==> config.mk <==
export PLATFORM = ihp-sg13g2
export DESIGN_NAME = vector_memory_arbiter
export DESIGN_NICKNAME = d
export VERILOG_FILES = /design/src/rtl/vector_memory_arbiter.sv
export SDC_FILE = /design/constraint.sdc
export NUM_CORES = 1
export LEC_CHECK = 0
export BUFFER_PORTS_ARGS = -buffer_cell sg13g2_buf_4
export CELL_PAD_IN_SITES_DETAIL_PLACEMENT = 0
export CELL_PAD_IN_SITES_GLOBAL_PLACEMENT = 2
export CORE_ASPECT_RATIO = 0.7
export CORE_MARGIN = 30
export CORE_UTILIZATION = 26
export DETAILED_ROUTE_END_ITERATION = 7
export GPL_TIMING_DRIVEN = 0
export PLACE_DENSITY = 0.84
export SLEW_MARGIN = 20
export SYNTH_ARGS = -nofsm -noshare
export SYNTH_HDL_FRONTEND = slang
export SYNTH_SLANG_ARGS = --single-unit
==> constraint.sdc <==
create_clock -name clk -period 2.82 [get_ports clk]
set_input_delay 0.564 -clock clk [delete_from_list [all_inputs] [get_ports clk]]
set_output_delay 0.564 -clock clk [all_outputs]
set_load 0.01 [all_outputs]
==> src/rtl/vector_memory_arbiter.sv <==
// Two-port round-robin burst arbiter in front of the vector data memory.
// Bursts auto-increment the address (wrapping at MEM_SIZE-1) and return registered read data.
module vector_memory_arbiter #(
    parameter int unsigned ADDRESS_WIDTH = 19,
    parameter int unsigned DATA_WIDTH    = 64,
    parameter int unsigned BURST_WIDTH   = 4,
    parameter int unsigned MEM_SIZE      = 2000
) (
    input  logic                     clk,
    input  logic                     reset,
    input  logic                     req0,
    input  logic                     req1,
    input  logic                     we0,
    input  logic                     we1,
    input  logic [ADDRESS_WIDTH-1:0] addr0,
    input  logic [ADDRESS_WIDTH-1:0] addr1,
    input  logic [BURST_WIDTH-1:0]   len0,
    input  logic [BURST_WIDTH-1:0]   len1,
    input  logic [DATA_WIDTH-1:0]    wdata0,
    input  logic [DATA_WIDTH-1:0]    wdata1,
    output logic                     gnt0,
    output logic                     gnt1,
    output logic                     done0,
    output logic                     done1,
    output logic                     rvalid0,
    output logic                     rvalid1,
    output logic [DATA_WIDTH-1:0]    rdata,
    output logic                     mem_writeEnable,
    output logic [ADDRESS_WIDTH-1:0] mem_address,
    output logic [DATA_WIDTH-1:0]    mem_inputData,
    input  logic [DATA_WIDTH-1:0]    mem_outputData
);

    localparam logic [ADDRESS_WIDTH-1:0] LastAddr = ADDRESS_WIDTH'(MEM_SIZE - 1);
    localparam logic [BURST_WIDTH-1:0]   OneBeat  = BURST_WIDTH'(1);

    typedef enum logic [0:0] {StIdle, StBurst} state_e;

    state_e                   state_q, state_d;
    logic                     owner_q, owner_d;
    logic                     last_q, last_d;
    logic                     we_q, we_d;
    logic [ADDRESS_WIDTH-1:0] addr_q, addr_d;
    logic [BURST_WIDTH-1:0]   count_q, count_d;
    logic [DATA_WIDTH-1:0]    rdata_q, rdata_d;
    logic                     rvalid0_q, rvalid0_d;
    logic                     rvalid1_q, rvalid1_d;

    logic                     in_burst;
    logic                     owner_req;
    logic                     beat;
    logic                     last_beat;
    logic                     pick;
    logic [BURST_WIDTH-1:0]   len_sel;

    always_comb begin
        in_burst        = (state_q == StBurst);
        owner_req       = owner_q ? req1 : req0;
        // A beat happens only while the owner keeps its request up; a drop aborts the burst.
        beat            = in_burst & owner_req;
        last_beat       = beat & (count_q == OneBeat);
        gnt0            = beat & ~owner_q;
        gnt1            = beat & owner_q;
        done0           = last_beat & ~owner_q;
        done1           = last_beat & owner_q;
        mem_writeEnable = beat & we_q;
        mem_address     = in_burst ? addr_q : '0;
        mem_inputData   = in_burst ? (owner_q ? wdata1 : wdata0) : '0;
        rvalid0         = rvalid0_q;
        rvalid1         = rvalid1_q;
        rdata           = rdata_q;
    end

    always_comb begin
        state_d   = state_q;
        owner_d   = owner_q;
        last_d    = last_q;
        we_d      = we_q;
        addr_d    = addr_q;
        count_d   = count_q;
        rdata_d   = rdata_q;
        rvalid0_d = 1'b0;
        rvalid1_d = 1'b0;
        // On a tie the port not served last wins.
        pick      = (req0 & req1) ? ~last_q : req1;
        len_sel   = pick ? len1 : len0;

        case (state_q)
            StIdle: begin
                if (req0 | req1) begin
                    owner_d = pick;
                    we_d    = pick ? we1 : we0;
                    addr_d  = pick ? addr1 : addr0;
                    count_d = (len_sel == '0) ? OneBeat : len_sel;
                    state_d = StBurst;
                end
            end
            StBurst: begin
                if (beat) begin
                    addr_d  = (addr_q == LastAddr) ? '0 : addr_q + ADDRESS_WIDTH'(1);
                    count_d = count_q - OneBeat;
                    if (!we_q) begin
                        rdata_d   = mem_outputData;
                        rvalid0_d = ~owner_q;
                        rvalid1_d = owner_q;
                    end
                    if (count_q == OneBeat) begin
                        state_d = StIdle;
                        last_d  = owner_q;
                    end
                end else begin
                    state_d = StIdle;
                    last_d  = owner_q;
                end
            end
            default: state_d = StIdle;
        endcase
    end

    always_ff @(posedge clk or posedge reset) begin
        if (reset) begin
            state_q   <= StIdle;
            owner_q   <= 1'b0;
            last_q    <= 1'b1;
            we_q      <= 1'b0;
            addr_q    <= '0;
            count_q   <= '0;
            rdata_q   <= '0;
            rvalid0_q <= 1'b0;
            rvalid1_q <= 1'b0;
        end else begin
            state_q   <= state_d;
            owner_q   <= owner_d;
            last_q    <= last_d;
            we_q      <= we_d;
            addr_q    <= addr_d;
            count_q   <= count_d;
            rdata_q   <= rdata_d;
            rvalid0_q <= rvalid0_d;
            rvalid1_q <= rvalid1_d;
        end
    end

endmodule

==> ihp-sg13g2_excerpts/config.mk <==
# Some lines of ihp-sg13g2/config.mk
# A value set with ?= is a default, which the design's own settings replace.
export DONT_USE_CELLS += \
sg13g2_lgcp_1 \
sg13g2_sighold \
sg13g2_slgcp_1 \
sg13g2_dfrbp_2
export CORE_MARGIN ?= 17.5
export PLACE_DENSITY ?= 0.65
export MIN_ROUTING_LAYER    ?= Metal2
export MAX_ROUTING_LAYER    ?= Metal5
==> ihp-sg13g2_excerpts/tech.lef <==
# Some lines of ihp-sg13g2/lef/sg13g2_tech.lef
LAYER Metal1
  TYPE ROUTING ;
  DIRECTION HORIZONTAL ;
  PITCH 0.42 ;
  WIDTH 0.16 ;
END Metal1
LAYER Metal2
  TYPE ROUTING ;
  DIRECTION VERTICAL ;
  PITCH 0.48 ;
  WIDTH 0.20 ;
END Metal2
LAYER Metal3
  TYPE ROUTING ;
  DIRECTION HORIZONTAL ;
  PITCH 0.42 ;
  WIDTH 0.20 ;
END Metal3
LAYER Metal4
  TYPE ROUTING ;
  DIRECTION VERTICAL ;
  PITCH 0.48 ;
  WIDTH 0.20 ;
END Metal4
LAYER Metal5
  TYPE ROUTING ;
  DIRECTION HORIZONTAL ;
  PITCH 0.42 ;
  WIDTH 0.20 ;
END Metal5
# Some lines of ihp-sg13g2/lef/sg13g2_stdcell.lef
SITE CoreSite
  CLASS CORE ;
  SIZE 0.48 BY 3.78 ;
END CoreSite
==> ihp-sg13g2_excerpts/setRC.tcl <==
# Some lines of ihp-sg13g2/setRC.tcl
# Resistance in kohm and capacitance in pF, per um of wire. Final timing uses extracted values instead.
set_layer_rc -layer Metal2 -resistance 2.53519E-03 -capacitance 1.69121E-04
set_layer_rc -layer Metal3 -resistance 1.54329E-03 -capacitance 1.82832E-04
set_layer_rc -layer Metal4 -resistance 6.31424E-04 -capacitance 1.66454E-04
set_layer_rc -layer Metal5 -resistance 6.84051E-04 -capacitance 8.57431E-05
set_wire_rc -signal -resistance 2.07259E-03 -capacitance 1.73072E-04
set_wire_rc -clock -resistance 2.48603E-03 -capacitance 1.44812E-04
==> ihp-sg13g2_excerpts/cells.lib <==
/* Parts of the Liberty data used for synthesis and timing (excerpt, values as in the source).
   Cells: for some kinds of gate, the type with the most instances after synthesis. It also covers
   part of the worst setup path after synthesis. Delay tables are given for some arcs of that path,
   cut to the rows and columns near its slews and loads. Further tables are examples, with their
   first few index points only. Everything else is left out. */
/* ihp-sg13g2/lib/sg13g2_stdcell_typ_1p20V_25C.lib */
library (sg13g2_stdcell_typ_1p20V_25C) {
  delay_model : table_lookup;
  capacitive_load_unit (1,pf);
  leakage_power_unit : "1pW";
  time_unit : "1ns";
  voltage_unit : "1V";
  nom_temperature : 25;
  nom_voltage : 1.2;
  operating_conditions (sg13g2_stdcell_typ_1p20V_25C) {
    process : 1;
    temperature : 25;
    voltage : 1.2;
  }
  power_lut_template (POWER_7x7ds1) {
    variable_1 : input_transition_time;
    variable_2 : total_output_net_capacitance;
  }
  lu_table_template (TIMING_DELAY_7x7ds1) {
    variable_1 : input_net_transition;
    variable_2 : total_output_net_capacitance;
  }
  power_lut_template (passive_POWER_7x1ds1) {
    variable_1 : input_transition_time;
  }
  cell (sg13g2_a21oi_1) {
    area : 9.072;
    cell_leakage_power : 114.477;
    pin (Y) {
      direction : "output";
      function : "!((A1*A2)+B1)";
    }
    pin (A1) {
      direction : "input";
      capacitance : 0.00301392;
      rise_capacitance : 0.00298592;
      fall_capacitance : 0.00304192;
    }
    pin (A2) {
      direction : "input";
      capacitance : 0.00304949;
      rise_capacitance : 0.00309582;
      fall_capacitance : 0.00300316;
    }
    pin (B1) {
      direction : "input";
      capacitance : 0.00287829;
      rise_capacitance : 0.0029488;
      fall_capacitance : 0.00280779;
    }
  }
  cell (sg13g2_and3_1) {
    area : 12.7008;
    pin (X) {
      direction : "output";
      function : "(A*B*C)";
      timing () {
        related_pin : "C";
        timing_sense : positive_unate;
        timing_type : combinational;
        cell_rise (TIMING_DELAY_7x7ds1) {
          index_1 ("0.0186, 0.0966, 0.174");
          index_2 ("0.001, 0.0234");
          values ( \
            "0.102966, 0.178324", \
            "0.132, 0.208011", \
            "0.152779, 0.230248" \
          );
        }
      }
    }
    pin (A) {
      direction : "input";
      capacitance : 0.00253572;
      rise_capacitance : 0.0025286;
      fall_capacitance : 0.00254283;
    }
    pin (B) {
      direction : "input";
      capacitance : 0.00251441;
      rise_capacitance : 0.00255653;
      fall_capacitance : 0.00247229;
    }
    pin (C) {
      direction : "input";
      capacitance : 0.00252248;
      rise_capacitance : 0.00257661;
      fall_capacitance : 0.00246835;
    }
  }
  cell (sg13g2_buf_2) {
    area : 9.072;
    pin (X) {
      direction : "output";
      function : "A";
      timing () {
        related_pin : "A";
        timing_sense : positive_unate;
        timing_type : combinational;
        cell_rise (TIMING_DELAY_7x7ds1) {
          index_1 ("0.0186, 0.0966, 0.174");
          index_2 ("0.001, 0.0468, 0.078");
          values ( \
            "0.0560683, 0.126202, 0.169967", \
            "0.0935084, 0.164723, 0.20844", \
            "0.117733, 0.190429, 0.234213" \
          );
        }
      }
    }
    pin (A) {
      direction : "input";
      capacitance : 0.00261926;
      rise_capacitance : 0.002663;
      fall_capacitance : 0.00257552;
    }
  }
  cell (sg13g2_dfrbpq_1) {
    area : 48.9888;
    cell_leakage_power : 510.516;
    pin (Q) {
      direction : "output";
      function : "IQ";
    }
    pin (CLK) {
      direction : "input";
      capacitance : 0.00276968;
      rise_capacitance : 0.00296935;
      fall_capacitance : 0.00253673;
      internal_power () {
        rise_power (passive_POWER_7x1ds1) {
          index_1 ("0.0186, 0.0966, 0.174");
          values ( \
            "0.0110468, 0.0106605, 0.0106869" \
          );
        }
      }
    }
    pin (D) {
      direction : "input";
      capacitance : 0.00141962;
      rise_capacitance : 0.00140953;
      fall_capacitance : 0.00142972;
    }
    pin (RESET_B) {
      direction : "input";
      capacitance : 0.00508666;
      rise_capacitance : 0.00509659;
      fall_capacitance : 0.00507838;
    }
    ff (IQ,IQN) {
      clear : "RESET_B'";
      clocked_on : "CLK";
      next_state : "D";
    }
  }
  cell (sg13g2_mux2_1) {
    area : 18.144;
    cell_leakage_power : 246.339;
    pin (X) {
      direction : "output";
      function : "(!S*A0)+(S*A1)";
      timing () {
        related_pin : "A0";
        timing_sense : positive_unate;
        timing_type : combinational;
        cell_rise (TIMING_DELAY_7x7ds1) {
          index_1 ("0.0186, 0.0966");
          index_2 ("0.001, 0.0234, 0.039");
          values ( \
            "0.0777625, 0.147273, 0.190965", \
            "0.112718, 0.182556, 0.226343" \
          );
        }
      }
      internal_power () {
        related_pin : "S";
        rise_power (POWER_7x7ds1) {
          index_1 ("0.0186, 0.0966");
          index_2 ("0.001, 0.0234");
          values ( \
            "0.00907677, 0.00945737", \
            "0.00898543, 0.00934673" \
          );
        }
      }
    }
    pin (A0) {
      direction : "input";
      capacitance : 0.00278055;
      rise_capacitance : 0.00282301;
      fall_capacitance : 0.00273808;
    }
    pin (A1) {
      direction : "input";
      capacitance : 0.00288461;
      rise_capacitance : 0.0029269;
      fall_capacitance : 0.00284232;
    }
    pin (S) {
      direction : "input";
      capacitance : 0.00505031;
      rise_capacitance : 0.00509659;
      fall_capacitance : 0.00500403;
    }
  }
  cell (sg13g2_nand2_1) {
    area : 7.2576;
    cell_leakage_power : 81.2456;
    pin (Y) {
      direction : "output";
      function : "!(A*B)";
    }
    pin (A) {
      direction : "input";
      capacitance : 0.00288593;
      rise_capacitance : 0.00292764;
      fall_capacitance : 0.00284422;
    }
    pin (B) {
      direction : "input";
      capacitance : 0.00297812;
      rise_capacitance : 0.00309603;
      fall_capacitance : 0.0028602;
    }
  }
  cell (sg13g2_o21ai_1) {
    area : 9.072;
    cell_leakage_power : 126.64;
    pin (Y) {
      direction : "output";
      function : "!((A1+A2)*B1)";
    }
    pin (A1) {
      direction : "input";
      capacitance : 0.00337155;
      rise_capacitance : 0.00346418;
      fall_capacitance : 0.00327892;
    }
    pin (A2) {
      direction : "input";
      capacitance : 0.0033406;
      rise_capacitance : 0.00352754;
      fall_capacitance : 0.00315366;
    }
    pin (B1) {
      direction : "input";
      capacitance : 0.00320963;
      rise_capacitance : 0.00329962;
      fall_capacitance : 0.00311964;
    }
  }
}
### Word-level counts from Yosys, hierarchy flattened

Cells that the tools add are included.

| operators by class | value |
|---|---|
| add/sub/neg operators | 2 |
| equal/unequal tests | 5 |
| multiplexer cells | 28 |
| bitwise operators | 13 |
| reduce and logical (&&, ||, !) cells | 5 |

Operators with widths:

| kind | count |
|---|---|
| $mux 64 | 2 |
| $mux 19 | 5 |
| $pmux 19 s2 | 1 |
| $add 19x1->19 const B | 1 |
| $eq 19x11->1 const B | 1 |
| $mux 4 | 4 |
| $mux 1 | 14 |
| $and 1x1->1 | 8 |
| $pmux 4 s2 | 1 |
| $reduce_and 2->1 | 3 |
| $eq 4x1->1 const B | 1 |
| $logic_not 4->1 | 1 |
| $ne 2x1->1 const B | 2 |
| $not 1->1 | 4 |
| $sub 4x1->4 const B | 1 |
| $reduce_and 3->1 | 1 |
| $ne 2x2->1 const B | 1 |
| $pmux 1 s2 | 1 |
| $or 1x1->1 | 1 |

| storage, ports and cells | value |
|---|---|
| register bits after elaboration | 93 |
| input port bits | 244 |
| output and inout bits | 154 |

### Longest topological paths before layout

| logic depth | value |
|---|---|
| word-level depth | 7 |
| gate-level depth with buffers | 9 |
| mapped depth without buffers | 5 |

### Least setup slack after synthesis

OpenSTA, ideal clock, no wires.

| timing path | value |
|---|---|
| kind | input-to-output |
| start point | input port req0 |
| end point | output port mem_writeEnable |
| arrival time | 0.877 ns |
| data required time | 2.256 ns |
| path slack | 1.379 ns |
| stages | 3 |
| path through | mux2_1 > buf_2 > and3_1 |

| between the ends | value |
|---|---|
| word-level cells in the longest chain between the ends | 3 |

Ends and longest elaborated chain:

| what | line | text |
|---|---|---|
| start, declared | 11 | `input logic req0,` |
| $mux 1 | 58 | `owner_req = owner_q ? req1 : req0;` |
| $and 1x1->1 | 60 | `beat = in_burst & owner_req;` |
| $and 1x1->1 | 66 | `mem_writeEnable = beat & we_q;` |
| end, declared | 28 | `output logic mem_writeEnable,` |

Every way passes these cells.

### Final worst setup path

| timing path | value |
|---|---|
| start point | register state_q (netlist: in_burst) |
| end point | output port mem_inputData[1] |

| between the ends | value |
|---|---|
| word-level cells in the longest chain between the ends | 1 |

Ends and longest elaborated chain:

| what | line | text |
|---|---|---|
| start, declared | 39 | `state_e state_q, state_d;` |
| start signal, assigned | 122 | `state_q <= StIdle;` |
| start signal, assigned | 132 | `state_q <= state_d;` |
| $mux 64 | 68 | `mem_inputData = in_burst ? (owner_q ? wdata1 : wdata0) : '0;` |
| end, declared | 30 | `output logic [DATA_WIDTH-1:0] mem_inputData,` |

Every way passes these cells.

### The excerpt's cells in the synthesized netlist

Instances and area:

| cell type | count | area (um^2) |
|---|---|---|
| dfrbpq_1 | 93 | 4,556.0 |
| mux2_1 | 89 | 1,614.8 |
| a21oi_1 | 82 | 743.9 |
| nand2_1 | 79 | 573.4 |
| o21ai_1 | 33 | 299.4 |
| buf_2 | 22 | 199.6 |
| and3_1 | 3 | 38.1 |
| types not in the excerpt (21) | 231 | 2,082.5 |
| total | 632 | 10,107.6 |

### Worst setup path after synthesis, arc by arc

OpenSTA, ideal clock, no wires.

| launch | value |
|---|---|
| kind | input-to-output |
| arrival at the input port | 0.5640 ns |

Arc by arc:

| cell type | pins | transitions | input slew (ns) | output load (pF) | cell delay (ns) |
|---|---|---|---|---|---|
| mux2_1 | A0->X | rise->rise | 0.0000 | 0.0027 | 0.0746 |
| buf_2 | A->X | rise->rise | 0.0298 | 0.0208 | 0.0918 |
| and3_1 | C->X | rise->rise | 0.0537 | 0.0100 | 0.1464 |

| end of the path | value |
|---|---|
| arrival time | 0.8768 ns |
| data required time | 2.2560 ns |
| path slack | 1.3792 ns |

==> summary.md <==
| Metric | Value |
|---|---|
| Status | `complete, but fails checks` |
| Failing checks | `fanout limit` |
| Crit path launch | `in_burst$_DFF_PP0_` |
| Mux share of post-synthesis cell area | `16.0%` |
| Yosys warns | `1` |
| Die Area | `0.0665 mm^2` |
| Wire per inst | `40.7 um` |
| RSZ-0062 raised after global routing | `no` |
| Gr ovfl total | `0` |
| XOR/XNOR Fraction of Synth Area | `0%` |
| Setup CP Type | `flop to output pin` |
| R2R Path Start | `in_burst$_DFF_PP0_` |
| CP endpoint | `mem_inputData[1]` |
| Slew headroom | `78.5%` |
| Routed vias/inst | `5.61` |
| Endpoints failing setup | `0` |
| Pins over their fanout limit | `1` |
| HPWL Detailed | `39,900 um` |
| Share of layout cells above drive strength 1 | `40.0%` |
| Syn_area_per_cell | `16.0 um^2` |
| Most used DFF post-synth | `dfrbpq_1` |
| Hold Path Class | `flop to flop` |
| Die height | `225 um` |
| Initial antenna violation count | `0` |
| Setup slack after layout | `232 ps` |
| Metal2 wire length | `26,200 um` |
| Max Clock Freq | `386 MHz` |
| Pwr per Cell Area | `458 mW/mm^2` |
| Kind of end point of the critical path | `output pin` |
| Num rows | `43` |
| Register area share after synthesis | `45.1%` |
| Leading cell type in the layout, fill and taps excluded | `buf_4` |
| Pre-antenna DRT Iters | `4` |
| Leakage | `1470 nW` |
| IO Port Bufs | `397` |
| Clock skew | `6.27 ps` |
| DRC | `0` |
| Vias in the first global route | `6,799` |
| Slowest stage delay, CP | `210 ps` |
| Synth Instances | `632` |
| Slew @ Worst Pin | `539 ps` |
| TritonCTS Sinks | `93` |
| Max VDD drop | `0.00572 V` |
| Place WS | `344 ps` |
| Die width | `296 um` |
| Critical path cell sequence | `buf_2 -> buf_2 -> inv_1 -> buf_2 -> buf_1 -> buf_2 -> buf_1 -> buf_1 -> buf_2 -> a21oi_1 -> buf_4` |
| Compound-Gate Fraction of Synth Area | `12.3%` |
| All-layer global routing usage | `8.66%` |
| Clock Path Buffers | `2` |
| Initial Util | `26.4%` |
| Metal3 Wirelength | `18,500 um` |
| Global-route wire length before repair | `62,200 um` |
| Synthesis-to-layout area growth | `68.9%` |
| # IOs | `398` |
| Crit path arrival time | `2020 ps` |
| Clock latency on the worst-skew pair | `290 ps` |
| Kind of cell adding the most delay to the critical path | `buffers and inverters` |
| Seq cells post-synth | `93` |
| Final hold viol count | `0` |
| Slowest CP cell | `buf_1` |
| Max Cap Viol | `0` |
| Setup crit start kind | `flop` |
| RePlAce Congestion | `0.575` |
| Nets | `1,352` |
| Final instance area | `0.0171 mm^2` |
| H-Tree Depth | `4` |
| Synthesized cell area | `0.0101 mm^2` |
| Ant. Diodes | `0` |
| Setup slack, reg-to-reg | `1020 ps` |
| CP Depth | `11` |
| Commonest cells after routing, fill and taps aside | `buf_4, dfrbpq_1, mux2_1, buf_1, a21oi_1` |
| Iter 0 DRT Violations | `262` |
| Core area | `0.0382 mm^2` |
| Crit path time final | `2590 ps` |
| Placed Area | `0.0163 mm^2` |
| Root buffer cell | `buf_8` |
| Clock-pin slew on the worst setup and hold paths | `30 ps` |
| Metal4 WL post-DR | `435 um` |
| Number of setup buffers added after CTS | `0` |
| Final Slew Violations | `0` |
| # fillers | `2,343` |
| CTS Buf Count | `17` |
| Buf/Inv on CP | `10` |
| Cts hold-fix bufs | `0` |
| CTS tree | `done` |
| Simple-Gate Fraction of Synth Area | `21.2%` |
| RR Endpoint | `addr_q[0]$_DFFE_PP0P_` |
| Antenna-violating nets left | `0` |
| Vias post-DR | `6,221` |
| WHS | `313 ps` |
| Final Cycle Share | `91.8%` |
| Worst Path Max Fanout | `8` |
| Largest family of logic cells by synthesized area | `simple AND/OR/NAND/NOR gates` |
| Top cell by count, worst path | `buf_2` |
| Syn_nets | `876` |
| R2r worst-path depth | `11` |
| Tapcells | `0` |
| Largest net degree at the start of global routing | `17` |
| Post-synthesis cell type count | `28` |
| Required @ worst endpoint | `2260 ps` |
| Final WL | `45,100 um` |
==> through the flow <==
| stage | utilization, % | power (W) | setup TNS (ps) | std cells |
|---|---|---|---|---|
| 4_1_cts | 44.7 | 0.00790 | 0 | 1109 |
| 5_1_grt | 44.7 | 0.00825 | 0 | 1109 |
| 2_1_floorplan | - | 0.00453 | 0 | 632 |
| 3_5_place_dp | 42.7 | 0.00660 | 0 | 1089 |
| 6_report | 44.7 | 0.00782 | 0 | 1109 |
| 3_3_place_gp | 41.5 | 0.00647 | -34550 | 1029 |
==> report_power, final <==
part,internal (W),switching [W],total [W]
sequential,0.00267,0.000262,0.00293
combinational,0.00193,0.00168,0.00361
clock,0.000851,0.000424,0.00128
==> what timing repair did <==
action | in CTS | in global routing
hold endpoints to repair | 0 | 0
resized for setup | 0 | 2
setup endpoints to repair | 0 | 6
==> final cells by class <==
cell class	count	area (um^2)	share of cell area [%]
timing repair buffer	457	6200	36.3
sequential	93	4560	26.7
buffer	55	468	2.74
clock buffer	17	749	4.39
multi-input combinational	469	5000	29.3
inverter	15	81.6	0.478
clock inverter	3	16.3	0.0956
==> cell families (layout without fill, tap and decap cells) <==
logic type	Yosys count	in the layout
AND/OR/NAND/NOR	248	248
multiplexers	89	89
buffers and inverters	70	547
flip-flops	93	93
AO/OA/AOI/OAI	132	132
==> worst reg2reg max path, stage by stage (launching register included) <==
cell and delay, ps:
dfrbpq_1 170, buf_2 100, buf_2 140, inv_1 70, buf_2 100, buf_1 190
buf_2 170, buf_1 210, buf_1 200, buf_2 190, nand3_1 100, nand2_1 50
==> Yosys cell counts, drive strengths merged, types with 9 or more instances <==
cell type	n	area [um^2]
nor3	9	81.6
mux2	89	1610
a21oi	82	744
buf	55	468
o21ai	33	299
nand4	10	109
nand2	79	573
nor2	29	214
inv	15	81.6
a22oi	12	130
dfrbpq	93	4560
and2	13	118
nand3	13	118
nand2b	72	653
==> routing by layer <==
layer | up-vias | global-route usage, % | part of all wire [%]
Metal5 | - | 0 | 0.016
Metal4 | 2 | 0 | 0.96
Metal3 | 67 | 13.0 | 41
Metal2 | 2958 | 22.6 | 58
Metal1 | 3194 | - | -
==> flip-flops by register name, indices dropped and copies added, names as in the netlist <==
name and flops:
addr_q 19, count_q 4, in_burst 1, last_q 1, owner_q 1, rdata 64, rvalid0 1, rvalid1 1
we_q 1
==> how the worst min path moves through the flow <==
stage | from | endpoint | slack (ps) | cells past startpoint
5_1_grt | count_q[2]$_DFFE_PP0P_ | count_q[2]$_DFFE_PP0P_ | 320 | 2
6_report | last_q$_DFFE_PP1P_ | last_q$_DFFE_PP1P_ | 310 | 2
3_3_place_gp | last_q$_DFFE_PP1P_ | last_q$_DFFE_PP1P_ | 300 | 2
2_1_floorplan | we_q$_DFFE_PP0P_ | rvalid1$_DFF_PP0_ | 260 | 1
3_5_place_dp | count_q[2]$_DFFE_PP0P_ | count_q[2]$_DFFE_PP0P_ | 300 | 2
4_1_cts | count_q[2]$_DFFE_PP0P_ | count_q[2]$_DFFE_PP0P_ | 310 | 2
Note: power is estimated with default switching activity, not from simulation.
